**src/rtl/uart_pkg.sv**
```systemverilog
// uart_pkg: definitions shared by the UART receive and transmit shift engines.
//   rx_state_t     : receive FSM states
//   OSM16 / OSM13  : oversampling ratios (ticks per bit)
//   HALF16/HALF13  : counter value of the start-bit mid-sample (N/2 - 1)
//   wls_t          : word-length select encoding, 5..8 data bits
//   last_bit_idx() : index of the final data bit for a given word length
package uart_pkg;

  typedef enum logic [2:0] {
    ST_IDLE,
    ST_START,
    ST_DATA,
    ST_PARITY,
    ST_STOP
  } rx_state_t;

  localparam logic [4:0] OSM16  = 5'd16;
  localparam logic [4:0] OSM13  = 5'd13;
  localparam logic [4:0] HALF16 = 5'd7;
  localparam logic [4:0] HALF13 = 5'd5;

  typedef enum logic [1:0] {
    WLS_5 = 2'd0,
    WLS_6 = 2'd1,
    WLS_7 = 2'd2,
    WLS_8 = 2'd3
  } wls_t;

  function automatic logic [2:0] last_bit_idx(input logic [1:0] wls);
    return 3'd4 + {1'b0, wls};
  endfunction

endpackage

```
**src/rtl/uart_rx_sync.sv**
```systemverilog
// uart_rx_sync: two-flop synchronizer for the asynchronous RX line plus the
// "armed" tracker that blocks a held-low line (break) from retriggering.
//   clk, rst   : clock, synchronous active-high reset
//   serial_raw : asynchronous RX line
//   idle       : receiver FSM is in IDLE
//   start_acc  : receiver accepted a start this cycle (disarms)
//   line       : synchronized RX line (resets high)
//   armed      : a high line has been seen in IDLE since the last start
module uart_rx_sync (
  input  logic clk,
  input  logic rst,
  input  logic serial_raw,
  input  logic idle,
  input  logic start_acc,
  output logic line,
  output logic armed
);

  logic meta;

  always_ff @(posedge clk) begin
    if (rst) begin
      meta  <= 1'b1;
      line  <= 1'b1;
      armed <= 1'b0;
    end else begin
      meta <= serial_raw;
      line <= meta;
      if (start_acc)
        armed <= 1'b0;
      else if (idle && line)
        armed <= 1'b1;
    end
  end

endmodule

```
**src/rtl/uart_rx_shift.sv**
```systemverilog
// uart_rx_shift: UART receive shift engine. Oversamples serial_in on bclk_in,
// reassembles 5..8 data bits LSB-first, checks parity and the first stop bit.
//   bclk_in    : baud clock, one oversample tick per cycle
//   rst_in     : synchronous active-high reset
//   enable_in  : receiver enable; low aborts the frame and holds IDLE
//   serial_in  : asynchronous RX line, idle high
//   osm_sel_in : 0 = 16x, 1 = 13x oversampling
//   wls_in     : word length 0..3 = 5..8 bits
//   pen_in, eps_in, sp_in : parity enable / even select / stick parity
//   rbr_out    : received character, zero-extended
//   valid_out  : one-cycle pulse when rbr_out and flags update
//   pe_out, fe_out, bi_out : parity, framing, break flags of last character
//   busy_out   : FSM not in IDLE
module uart_rx_shift
  import uart_pkg::*;
(
  input  logic       bclk_in,
  input  logic       rst_in,
  input  logic       enable_in,
  input  logic       serial_in,
  input  logic       osm_sel_in,
  input  logic [1:0] wls_in,
  input  logic       pen_in,
  input  logic       eps_in,
  input  logic       sp_in,
  output logic [7:0] rbr_out,
  output logic       valid_out,
  output logic       pe_out,
  output logic       fe_out,
  output logic       bi_out,
  output logic       busy_out
);

  rx_state_t  state, state_nxt;
  logic       line, armed, idle;
  logic [4:0] cnt, half_pt, last_pt;
  logic [2:0] bit_cnt;
  logic [7:0] shreg;
  logic [1:0] wls_r;
  logic       pen_r, eps_r, sp_r, osm_r;
  logic       par_samp, exp_par;
  logic       at_half, at_last, last_data;
  logic       start_acc, samp_data, samp_par, samp_stop, cnt_clr;

  assign idle = (state == ST_IDLE);

  uart_rx_sync u_sync (
    .clk        (bclk_in),
    .rst        (rst_in),
    .serial_raw (serial_in),
    .idle       (idle),
    .start_acc  (start_acc),
    .line       (line),
    .armed      (armed)
  );

  assign half_pt   = osm_r ? HALF13 : HALF16;
  assign last_pt   = osm_r ? (OSM13 - 5'd1) : (OSM16 - 5'd1);
  assign at_half   = (cnt == half_pt);
  assign at_last   = (cnt == last_pt);
  assign last_data = (bit_cnt == last_bit_idx(wls_r));
  // shreg is cleared at start, so bits above the word length do not disturb the XOR
  assign exp_par   = sp_r ? ~eps_r : ((^shreg) ^ ~eps_r);
  assign busy_out  = ~idle;

  always_comb begin
    state_nxt = state;
    start_acc = 1'b0;
    samp_data = 1'b0;
    samp_par  = 1'b0;
    samp_stop = 1'b0;
    cnt_clr   = 1'b0;
    case (state)
      ST_IDLE: begin
        if (armed && !line) begin
          start_acc = 1'b1;
          state_nxt = ST_START;
        end
      end
      ST_START: begin
        if (at_half) begin
          cnt_clr   = 1'b1;
          state_nxt = line ? ST_IDLE : ST_DATA;
        end
      end
      ST_DATA: begin
        if (at_last) begin
          cnt_clr   = 1'b1;
          samp_data = 1'b1;
          if (last_data)
            state_nxt = pen_r ? ST_PARITY : ST_STOP;
        end
      end
      ST_PARITY: begin
        if (at_last) begin
          cnt_clr   = 1'b1;
          samp_par  = 1'b1;
          state_nxt = ST_STOP;
        end
      end
      ST_STOP: begin
        if (at_last) begin
          cnt_clr   = 1'b1;
          samp_stop = 1'b1;
          state_nxt = ST_IDLE;
        end
      end
      default: state_nxt = ST_IDLE;
    endcase
    if (!enable_in) begin
      state_nxt = ST_IDLE;
      start_acc = 1'b0;
      samp_data = 1'b0;
      samp_par  = 1'b0;
      samp_stop = 1'b0;
    end
  end

  always_ff @(posedge bclk_in) begin
    if (rst_in) begin
      state     <= ST_IDLE;
      cnt       <= '0;
      bit_cnt   <= '0;
      shreg     <= '0;
      wls_r     <= '0;
      pen_r     <= 1'b0;
      eps_r     <= 1'b0;
      sp_r      <= 1'b0;
      osm_r     <= 1'b0;
      par_samp  <= 1'b0;
      rbr_out   <= '0;
      valid_out <= 1'b0;
      pe_out    <= 1'b0;
      fe_out    <= 1'b0;
      bi_out    <= 1'b0;
    end else begin
      state     <= state_nxt;
      valid_out <= samp_stop;
      if (idle || cnt_clr)
        cnt <= '0;
      else
        cnt <= cnt + 5'd1;
      if (start_acc) begin
        wls_r    <= wls_in;
        pen_r    <= pen_in;
        eps_r    <= eps_in;
        sp_r     <= sp_in;
        osm_r    <= osm_sel_in;
        bit_cnt  <= '0;
        shreg    <= '0;
        par_samp <= 1'b0;
      end
      if (samp_data) begin
        shreg[bit_cnt] <= line;
        bit_cnt        <= bit_cnt + 3'd1;
      end
      if (samp_par)
        par_samp <= line;
      if (samp_stop) begin
        rbr_out <= shreg;
        pe_out  <= pen_r & (par_samp != exp_par);
        fe_out  <= ~line;
        // par_samp stays 0 when parity is disabled, so it drops out of the break test
        bi_out  <= (shreg == '0) && !par_samp && !line;
      end
    end
  end

endmodule
```
**config.mk**
```make
export PLATFORM = ihp-sg13g2
export DESIGN_NAME = uart_rx_shift
export DESIGN_NICKNAME = d
export VERILOG_FILES = /design/src/rtl/uart_pkg.sv /design/src/rtl/uart_rx_sync.sv /design/src/rtl/uart_rx_shift.sv
export SDC_FILE = /design/constraint.sdc
export NUM_CORES = 1
export LEC_CHECK = 0
export BUFFER_PORTS_ARGS = -buffer_cell sg13g2_buf_2
export CORE_MARGIN = 20
export CORE_UTILIZATION = 63
export CTS_CLUSTER_SIZE = 4
export DETAILED_ROUTE_END_ITERATION = 12
export HOLD_SLACK_MARGIN = 0.03
export PLACE_DENSITY_LB_ADDON = 0.1
export REMOVE_ABC_BUFFERS = 1
export SETUP_SLACK_MARGIN = 0.05
export SYNTH_ARGS = -nofsm -noshare
export SYNTH_HDL_FRONTEND = slang
export SYNTH_SLANG_ARGS = --single-unit
export TNS_END_PERCENT = 5
```
**constraint.sdc**
```tcl
create_clock -name bclk_in -period 2.3 [get_ports bclk_in]
set_input_delay 0.345 -clock bclk_in [delete_from_list [all_inputs] [get_ports bclk_in]]
set_output_delay 0.345 -clock bclk_in [all_outputs]
set_load 0.02 [all_outputs]
```
==> impl_results.md, run 1 <==
* Status: finished, final reports clean
* Reg2Reg Capture Point: shreg[7]
* Flops & latches, synth at 41
* Final Routed Wirelength at 6350 um
* Post-cts resize count at 0
* Peak VDD IR at 3810 uV
* Crit Path Class: reg2reg
* Die height at between 100 and 150 um
* 1st-iter DRT viols at 84
* Antenna-violating nets left at 0
* Reg-to-reg startpoint: cnt[1]
* CTS Sinks at 41
* Yosys Warn Count at 1
* Max-fanout violation count at 0
* Hold-fix buffers at CTS at 0
* WL Metal2 at between 3000 and 4000 um
* Worst-Skew Late Latency at between 0.2 and 0.25 ns
* Delay of the slowest critical-path stage at about 0.44 ns
* Critical Path Source Type: flip-flop
* GRT Util Overall at 0.0652
* Top Ports at 23
* Leakage at 104 nW
* Pwr Density at approximately 280 nW/um^2
* Reg2reg path depth at 5
* Postcts setup bufs at 0
* Tap Count at 0
* Cell variety after synth at 30
* Vias per cell at roughly 5.5
* Htree depth at 3
* Post-layout util at 0.779
* Slowest-stage cell, CP: nand4_1
* TritonCTS clock tree: built
* Synthesized area at 4060 um^2
* Worst-case hold path end point: u_sync.meta
* Worst setup path start: cnt[1]
* Hold violation count in the final report at 0
* Largest cells by area after synthesis: dfrbpq_1 (50%), nand2_1 (6.8%), a21oi_1 (4.5%), mux2_1 (4.5%), xnor2_1 (4.3%)
* Final Critical Period at 1.48 ns
* Most common cell in the netlist: dfrbpq_1
* WL Metal4 at 36 um
* Row count at 20
* Critical Path RT at 2.41 ns
* Ys flop type: dfrbpq_1
* Crit path cell chain: or2_1 -> o21ai_1 -> nand4_1 -> nor3_1 -> mux2_1
* Metal3 wire len at slightly below 3000 um
* Slew headroom at 0.806
* Layout cell share with drive strength beyond 1 at 0.123
* Share of the synthesized area in the top cell type at 0.495
* RSZ-0062 raised after global routing: no
* Final Skew at between 0.003 and 0.004 ns
* CP Max Fanout at 8
* DRC at 0
* Port Buf Inserts at 22
* First-pass GRT wire length at 10,400 um
* Initial antenna violation count at 0
* Routed length per instance at 19.6 um
* DRT Pass-1 Iters at 4
* Synth cell count leaders: dfrbpq_1 (41), nand2_1 (38), a21oi_1 (20)
* Die X at 120 um
* Number of CTS-inserted buffers at 9
* Slew @ Worst Pin at 0.486 ns
* Max Root-Sink Buffers at 2
* Crit. End Element: flip-flop
* Hold path cells at 2
* Setup TNS at 0 ns
* Die area at roughly 14,000 um^2
* Nets at around 330
* Part of the cycle the worst path needs at 0.644
* Synthesized area per cell at 16.6 um^2
* Max-Cap Viols at 0
* Vias in the first global route at 1,812
* HPWL after DPL at 4910 um
* Min-delay worst type: in2reg
* Final setup viols at 0
* Via count at roughly 1,800
* CTS root buffer: buf_4
* Antenna cells at 0
* Flop-to-flop setup slack at slightly above 0.8 ns
* Initial core utilization at 0.673
* Placer Congestion at 0.489
* Cells after Synth at around 250
* Crit path arrival time at 1.60 ns
* Yosys top cell by area: dfrbpq_1
* GRT overflow at 0
* Max Freq at 675 MHz
* Layout overhead on the synthesized area at 15.7%
* Clk pin slew, worst setup/hold paths at approximately 0.04 ns
* Hold_sp: serial_in
* Sequential area share after synthesis at 0.495
* Largest net degree at the start of global routing at 9
* Core Region at around 6000 um^2
* Fin. max-slew vios at 0
## final cells by class
type,count,area (um^2)
sequential,41,2010
multi-input combinational,179,1860
fill,266,1330
timing repair buffer,36,301
tie,41,298
clock buffer,9,131
inverter,11,59.9
clock inverter,7,38.1
## worst max path at each step
stage | cells after the start | slack [ns] | end
2_1_floorplan | 5 | 0.80 | shreg[3]
3_3_place_gp | 6 | 0.75 | shreg[3]
3_5_place_dp | 6 | 0.73 | shreg[7]
4_1_cts | 5 | 0.83 | shreg[7]
5_1_grt | 7 | 0.67 | rbr_out[0]
6_report | 5 | 0.82 | shreg[7]
## flip-flops by register name, summed over array words and instances (netlist names), 2 cells and up
signal	cells
rbr_out	8
shreg	8
cnt	5
bit_cnt	3
state	3
wls_r	2
## per-layer routing
layer,share of wire,GRT usage
Metal2,0.53,0.167
Metal5,0,0
Metal3,0.46,0.102
Metal4,0.0057,0
## placed cells by master (no fill, tap or decap)
cell type | netlist | layout
dfrbpq_1 | 41 | 41
tiehi | 1 | 41
nand2_1 | 38 | 38
buf_2 | 4 | 22
a21oi_1 | 20 | 20
inv_1 | 11 | 18
buf_1 | 6 | 14
nor2_1 | 12 | 12
xnor2_1 | 12 | 12
and2_1 | 11 | 11
nand4_1 | 10 | 10
mux2_1 | 10 | 10
nor4_1 | 9 | 9
buf_4 | 3 | 9
o21ai_1 | 8 | 8
nor3_1 | 8 | 8
nand3_1 | 8 | 8
nand2b_1 | 5 | 5
or2_1 | 5 | 5
nor4_2 | 4 | 4
nor2b_1 | 3 | 3
xor2_1 | 3 | 3
nor3_2 | 2 | 2
nand3b_1 | 2 | 2
a21o_1 | 2 | 2
and4_1 | 2 | 2
a22oi_1 | 2 | 2
nor2b_2 | 1 | 1
and4_2 | 1 | 1
mux2_2 | 1 | 1
## cell families after synthesis
family | count (synthesis) | share of synthesized area
buf+inv | 24 | 0.0452
simple gates | 121 | 0.280
mux | 11 | 0.0497
xor+xnor | 15 | 0.0537
other cells | 1 | 0.00179
flops | 41 | 0.495
compound gates | 32 | 0.0743
## critical path: cells and delay by family, from the launching register on
| family | cells | cell delay [ns] |
|---|---|---|
| multiplexers | 1 | 0.19 |
| flip-flops | 1 | 0.23 |
| AND/OR/NAND/NOR | 3 | 0.78 |
| AO/OA/AOI/OAI | 1 | 0.16 |
## power by group
group	internal [mW]	switching, mW
combinational	0.0108	0.0236
sequential	0.963	0.00226
clock	0.153	0.169
total	1.13	0.195
## metrics by stage
step | hold WS, ns | cells | power, mW | area (um^2) | worst slack (ns)
2_1_floorplan | 0.266 | 272 | 0.995 | 4220 | 0.800
3_3_place_gp | 0.270 | 308 | 1.01 | 4520 | 0.749
3_5_place_dp | 0.273 | 308 | 1.01 | 4520 | 0.733
4_1_cts | 0.278 | 324 | 1.33 | 4690 | 0.835
5_1_grt | 0.270 | 324 | 1.36 | 4690 | 0.666
6_report | 0.282 | 324 | 1.32 | 4690 | 0.819
Note: power is estimated with default switching activity, not from simulation.
==> run 2, diff against run 1 <==
--- a/config.mk
+++ b/config.mk
@@ -7,7 +7,7 @@
 export LEC_CHECK = 0
 export BUFFER_PORTS_ARGS = -buffer_cell sg13g2_buf_2
 export CORE_MARGIN = 20
-export CORE_UTILIZATION = 63
+export CORE_UTILIZATION = 59
 export CTS_CLUSTER_SIZE = 4
 export DETAILED_ROUTE_END_ITERATION = 12
 export HOLD_SLACK_MARGIN = 0.03
==> constraint.sdc (replaced) <==
create_clock -name bclk_in -period 1.5 [get_ports bclk_in]
set_input_delay 0.225 -clock bclk_in [delete_from_list [all_inputs] [get_ports bclk_in]]
set_output_delay 0.225 -clock bclk_in [all_outputs]
set_load 0.02 [all_outputs]
==> run 2 against run 1 <==
Against the previous run:
- worst hold slack lost 0.12 ns
- cell count grew 1.9%
- sequential cell count is the same
- non-clock buffer count grew 6
- count of clock-buffer cells in the layout is the same
- clock skew grew 0.0036 ns
- combinational power grew 57%
- critical endpoint is now rbr_out[1]
- largest cell class unchanged
==> impl_results.md, run 2 (synthesis gave the netlist of run 1 again) <==
* Final Critical Period at 1.36 ns (-0.125 ns)
* Number of CTS-inserted buffers at 9 (unchanged)
* Critical path depth at 7 (+2)
* Port Buf Inserts at 22 (unchanged)
* RSZ-0062 raised after global routing: yes
* Antenna cells at 0 (unchanged)
* Most frequent cells in the layout: dfrbpq_1 (41), tiehi (41), nand2_1 (38)
* Antenna-violating nets left at 0 (unchanged)
* First-pass GRT wire length at 10,800 um (+3.1%)
* Dpl ws at 0.111 ns (-0.622 ns)
* CTS root buffer: buf_4
* Routed length per instance at 19.4 um (-0.87%)
* Htree depth at 3 (unchanged)
* Via count at 1,817 (+1.7%)
* Crit Path Class: reg2reg
* Leakage at 133 nW (+27%)
* Peak VDD IR at 4760 uV (+25%)
* Die height at 123 um (+2.2%)
* Nets at 335 (+1.8%)
* Inst Count DP at 312 (+1.3%)
* Final Skew at 0.00708 ns (+0.00362 ns)
* Delay-heaviest family, CP: simple AND/OR/NAND/NOR gates
* CP Max Fanout at 7 (-1)
* Worst Setup Slack, final at 0.144 ns (-0.675 ns)
* Slew @ Worst Pin at 0.220 ns (-0.266 ns)
* Tap Count at 0 (unchanged)
* Vias per cell at 5.51 (-0.17%)
* Initial antenna violation count at 0 (unchanged)
* TritonCTS clock tree: built
* GRT Util Overall at 0.0623 (-0.00286)
* Reg2reg path depth at 7 (+2)
* HPWL after DPL at 4900 um (-0.22%)
* DP Area at 4560 um^2 (+0.80%)
* Top flop regs: rbr_out (8), shreg (8), cnt (5)
* Slowest-stage cell, CP: dfrbpq_1
* Clk pin slew, worst setup/hold paths at 0.05 ns (about the same)
* Row count at 21 (+5.0%)
* Placer Congestion at 0.494 (+1.2%)
* Die X at 123 um (+2.2%)
* Slew headroom at 0.912 (+0.106)
* Worst-Skew Late Latency at 0.23 ns (about the same)
* Hold path cells at 3 (+1)
* 1st-iter DRT viols at 126 (+50%)
* Top Ports at 23 (unchanged)
* Final Routed Wirelength at 6410 um (+0.96%)
* CTS Sinks at 41 (unchanged)
* Vias in the first global route at 1,857 (+2.5%)
* Delay of the slowest critical-path stage at 0.23 ns (-0.21 ns)
* CP bufs+invs at 2 (+2)
* Min-delay worst type: in2reg
* Max-fanout violation count at 0 (unchanged)
* Status: finished, final reports clean
* Critical Path RT at 1.59 ns (-0.82 ns)
* Part of the cycle the worst path needs at 0.904 (+0.260)
* Hold-fix buffers at CTS at 0 (unchanged)
* Max Root-Sink Buffers at 2 (unchanged)
* DRC at 0 (unchanged)
* Critical Path Source Type: flip-flop
* DRT Pass-1 Iters at 4 (unchanged)
* Pwr Density at 425 nW/um^2 (+51%)
* GRT overflow at 0 (unchanged)
* Largest net degree at the start of global routing at 9 (unchanged)
* Crit path cell chain: or2_1 -> o21ai_1 -> buf_2 -> and4_2 -> buf_1 -> nand2_1 -> a21oi_1
* Hold violation count in the final report at 0 (unchanged)
* Fin. max-slew vios at 0 (unchanged)
* Die area at 15,100 um^2 (+4.5%)
* Post-route cell area at 4750 um^2 (+1.3%)
* Crit path arrival time at 1.45 ns (-0.15 ns)
* Final setup viols at 0 (unchanged)
* Layout overhead on the synthesized area at 17.2%
* Max-Cap Viols at 0 (unchanged)
* Design Power at 2.02 mW (+53%)
* Non-Filler Instances at 330 (+1.9%)
* Layout cell share with drive strength beyond 1 at 0.133 (+0.00988)
* Crit. End Element: flip-flop
* Initial core utilization at 0.619 (-0.0544)
* Max Freq at 737 MHz (+9.2%)
* Core Region at 6550 um^2 (+8.8%)
[run 2: area by class of cell]
class	count	area (um^2)
sequential	41	2010
timing repair buffer	42	361
clock inverter	7	38.1
inverter	11	59.9
fill	314	1800
tie	41	298
clock buffer	9	131
multi-input combinational	179	1860
[run 2: metal layers]
layer,GRT usage,routed length [um]
Metal2,0.160,3300
Metal3,0.0974,2960
Metal4,0,144
Metal5,0,0
[run 2: repair_timing]
item,CTS,global route
setup buffers,0,2
setup endpoints to repair,0,17
resized for setup,0,4
[run 2: power breakdown]
group / switching [mW] / internal, mW / total [mW]
sequential: 0.00347 / 1.48 / 1.48
combinational: 0.0366 / 0.0172 / 0.0539
clock: 0.251 / 0.234 / 0.485
total: 0.291 / 1.73 / 2.02
[run 2: through the flow]
step / utilization / TNS, ns / hold WS (ns)
2_1_floorplan: - / -0.0000311 / 0.266
3_3_place_gp: 0.696 / 0 / 0.270
3_5_place_dp: 0.696 / 0 / 0.275
4_1_cts: 0.721 / 0 / 0.152
5_1_grt: 0.725 / 0 / 0.134
6_report: 0.725 / 0 / 0.161
[run 2: path summary, 6_finish.rpt]
| path | from | endpoint | slack, ns |
|---|---|---|---|
| worst max-delay path | cnt[0] | rbr_out[1] | 0.14 |
| worst min-delay path | pen_in | pen_r | 0.16 |
| worst max register to register | cnt[0] | rbr_out[1] | 0.14 |
| worst min register to register | u_sync.meta | u_sync.line | 0.29 |
[run 2: worst register-to-register path: stages, from the launching register on]
cell and delay [ns]:
dfrbpq_1 0.23, or2_1 0.14, o21ai_1 0.18, buf_2 0.15, and4_2 0.23, buf_1 0.13
nand2_1 0.07, a21oi_1 0.09
==> run 3, diff against run 2 <==
--- a/config.mk
+++ b/config.mk
@@ -11,7 +11,7 @@
 export CTS_CLUSTER_SIZE = 4
 export DETAILED_ROUTE_END_ITERATION = 12
 export HOLD_SLACK_MARGIN = 0.03
-export PLACE_DENSITY_LB_ADDON = 0.1
+export PLACE_DENSITY = 0.86
 export REMOVE_ABC_BUFFERS = 1
 export SETUP_SLACK_MARGIN = 0.05
 export SYNTH_ARGS = -nofsm -noshare
==> run 3 against run 2 <==
Against the previous run:
- largest power group unchanged
- routed wire length increased by 0.91%
- critical endpoint is now shreg[2]
- cell count decreased by 0.30%
- clock skew about the same
- global-route usage about the same
- critical path depth decreased by 1
- final area decreased by 0.31%
- largest cell class unchanged
==> impl_results.md, run 3 (synthesis gave the netlist of run 1 again) <==
* Crit. End Element: flip-flop
* Min-delay worst type: in2reg
* Tap Count at 0 (unchanged)
* Crit path cell chain: or2_1 -> o21ai_1 -> buf_2 -> and4_2 -> nand4_1 -> mux2_1
* Htree depth at 3 (unchanged)
* Leakage at 130 nW (-1.7%)
* Crit Path Class: reg2reg
* Antenna-violating nets left at 0 (unchanged)
* Via count at 1,853 (+2.0%)
* Die X at 123 um (unchanged)
* Setup TNS at 0 ns (unchanged)
* Multi-input logic area at 1860 um^2 (unchanged)
* Vias in the first global route at 1,861 (+0.22%)
* Fin. max-slew vios at 0 (unchanged)
* Slowest-stage cell, CP: dfrbpq_1
* Port Buf Inserts at 22 (unchanged)
* Layout overhead on the synthesized area at 16.9%
* Routed length per instance at 19.7 um (+1.2%)
* Top Ports at 23 (unchanged)
* Hold violation count in the final report at 0 (unchanged)
* Initial core utilization at 0.619 (unchanged)
* Number of CTS-inserted buffers at 9 (unchanged)
* Row count at 21 (unchanged)
* Most frequent cells in the layout: dfrbpq_1 (41), tiehi (41), nand2_1 (38)
* Hold path cells at 3 (unchanged)
* Worst-Skew Late Latency at 0.23 ns (about the same)
* Critical Path RT at 1.61 ns (+0.02 ns)
* Max-Cap Viols at 0 (unchanged)
* Layout cell share with drive strength beyond 1 at 0.131 (-0.00263)
* Flop-to-flop setup slack at 0.16 ns (+0.02 ns)
* Vias per cell at 5.63 (+2.3%)
* DP Area at 4560 um^2 (unchanged)
* Core Region at 6550 um^2 (unchanged)
* Final Critical Period at 1.34 ns (-0.0182 ns)
* GRT overflow at 0 (unchanged)
* Non-Filler Instances at 329 (-0.30%)
* RSZ-0062 raised after global routing: no
* Top flop regs: rbr_out (8), shreg (8), cnt (5)
* Largest net degree at the start of global routing at 9 (unchanged)
* GRT Util Overall at 0.0626 (+0.000265)
* Reg2reg path depth at 6 (-1)
* Initial antenna violation count at 0 (unchanged)
* Slew headroom at 0.906 (-0.00594)
* Die height at 123 um (unchanged)
* DRC at 0 (unchanged)
* Part of the cycle the worst path needs at 0.892 (-0.0121)
* Max Root-Sink Buffers at 2 (unchanged)
* Post-route cell area at 4740 um^2 (-0.31%)
* Fill count at 326 (+3.8%)
* Pwr Density at 426 nW/um^2 (+0.27%)
* FF/Latch Area at 2010 um^2 (unchanged)
* Antenna cells at 0 (unchanged)
* Hold-fix buffers at CTS at 0 (unchanged)
* Clk pin slew, worst setup/hold paths at 0.05 ns (about the same)
* Final setup viols at 0 (unchanged)
* Crit path arrival time at 1.45 ns (about the same)
* Nets at 334 (-0.30%)
* HPWL after DPL at 5050 um (+3.0%)
* CP bufs+invs at 1 (-1)
* Slew @ Worst Pin at 0.235 ns (+0.0149 ns)
* Die area at 15,100 um^2 (unchanged)
* Placer Congestion at 0.489 (-0.99%)
* Peak VDD IR at 4070 uV (-14%)
* CTS root buffer: buf_4
* Critical Path Source Type: flip-flop
* Final Routed Wirelength at 6470 um (+0.91%)
* Inst Count DP at 312 (unchanged)
* First-pass GRT wire length at 10,800 um (+0.60%)
* Delay of the slowest critical-path stage at 0.23 ns (about the same)
* CTS Sinks at 41 (unchanged)
* Critical path depth at 6 (-1)
* Delay-heaviest family, CP: simple AND/OR/NAND/NOR gates
* CP Max Fanout at 7 (unchanged)
* DRT Pass-1 Iters at 4 (unchanged)
* Final Skew at 0.00751 ns (+0.000430 ns)
* Status: finished, final reports clean
* Max Freq at 747 MHz (+1.4%)
* 1st-iter DRT viols at 182 (+44%)
* TritonCTS clock tree: built
* Max-fanout violation count at 0 (unchanged)
[run 3: cell count changes in the layout (fill, tap and decap cells not counted), sizes merged]
| cell | previous run | this run |
|---|---|---|
| buf | 51 | 50 |
[run 3: final cells by class]
type                       count  share of cell area
clock buffer                   9              0.0276
clock inverter                 7             0.00804
tie                           41              0.0628
timing repair buffer          41              0.0731
inverter                      11              0.0126
sequential                    41               0.424
multi-input combinational    179               0.392
[run 3: path summary, 6_finish.rpt]
| kind | startpoint | to |
|---|---|---|
| max | cnt[0] | shreg[2] |
| min reg2reg | u_sync.meta | u_sync.line |
| max reg2reg | cnt[0] | shreg[2] |
| min | sp_in | sp_r |
[run 3: what timing repair did]
item	CTS	global route
setup buffers	0	1
resized for setup	0	2
setup endpoints to repair	0	11
[run 3: power by group]
part	internal, mW	total (mW)	switching, mW
Clock	0.234	0.483	0.249
Combinational	0.0171	0.0546	0.0375
Sequential	1.48	1.48	0.00355
Total	1.73	2.02	0.290
[run 3: layer usage]
metal   routed length (um)  global-route usage  share of wire
Metal2                3380               0.160           0.52
Metal3                2900              0.0983           0.45
Metal4                 189                   0          0.029
Metal5                   0                   0              0
[run 3: metrics by stage]
step / utilization / power, mW / worst slack [ns] / hold WS, ns
floorplan: - / 1.52 / -0.0000155 / 0.266
finish: 0.723 / 2.02 / 0.162 / 0.157
global placement: 0.696 / 1.55 / 0.156 / 0.268
detailed placement: 0.696 / 1.55 / 0.142 / 0.271
global route: 0.723 / 2.08 / 0.0574 / 0.139
CTS: 0.721 / 2.03 / 0.127 / 0.146
[run 3: worst register-to-register path, stage delays in order (launching register included)]
cell	delay [ns]
dfrbpq_1	0.23
or2_1	0.14
o21ai_1	0.15
buf_2	0.16
and4_2	0.23
nand4_1	0.16
mux2_1	0.16
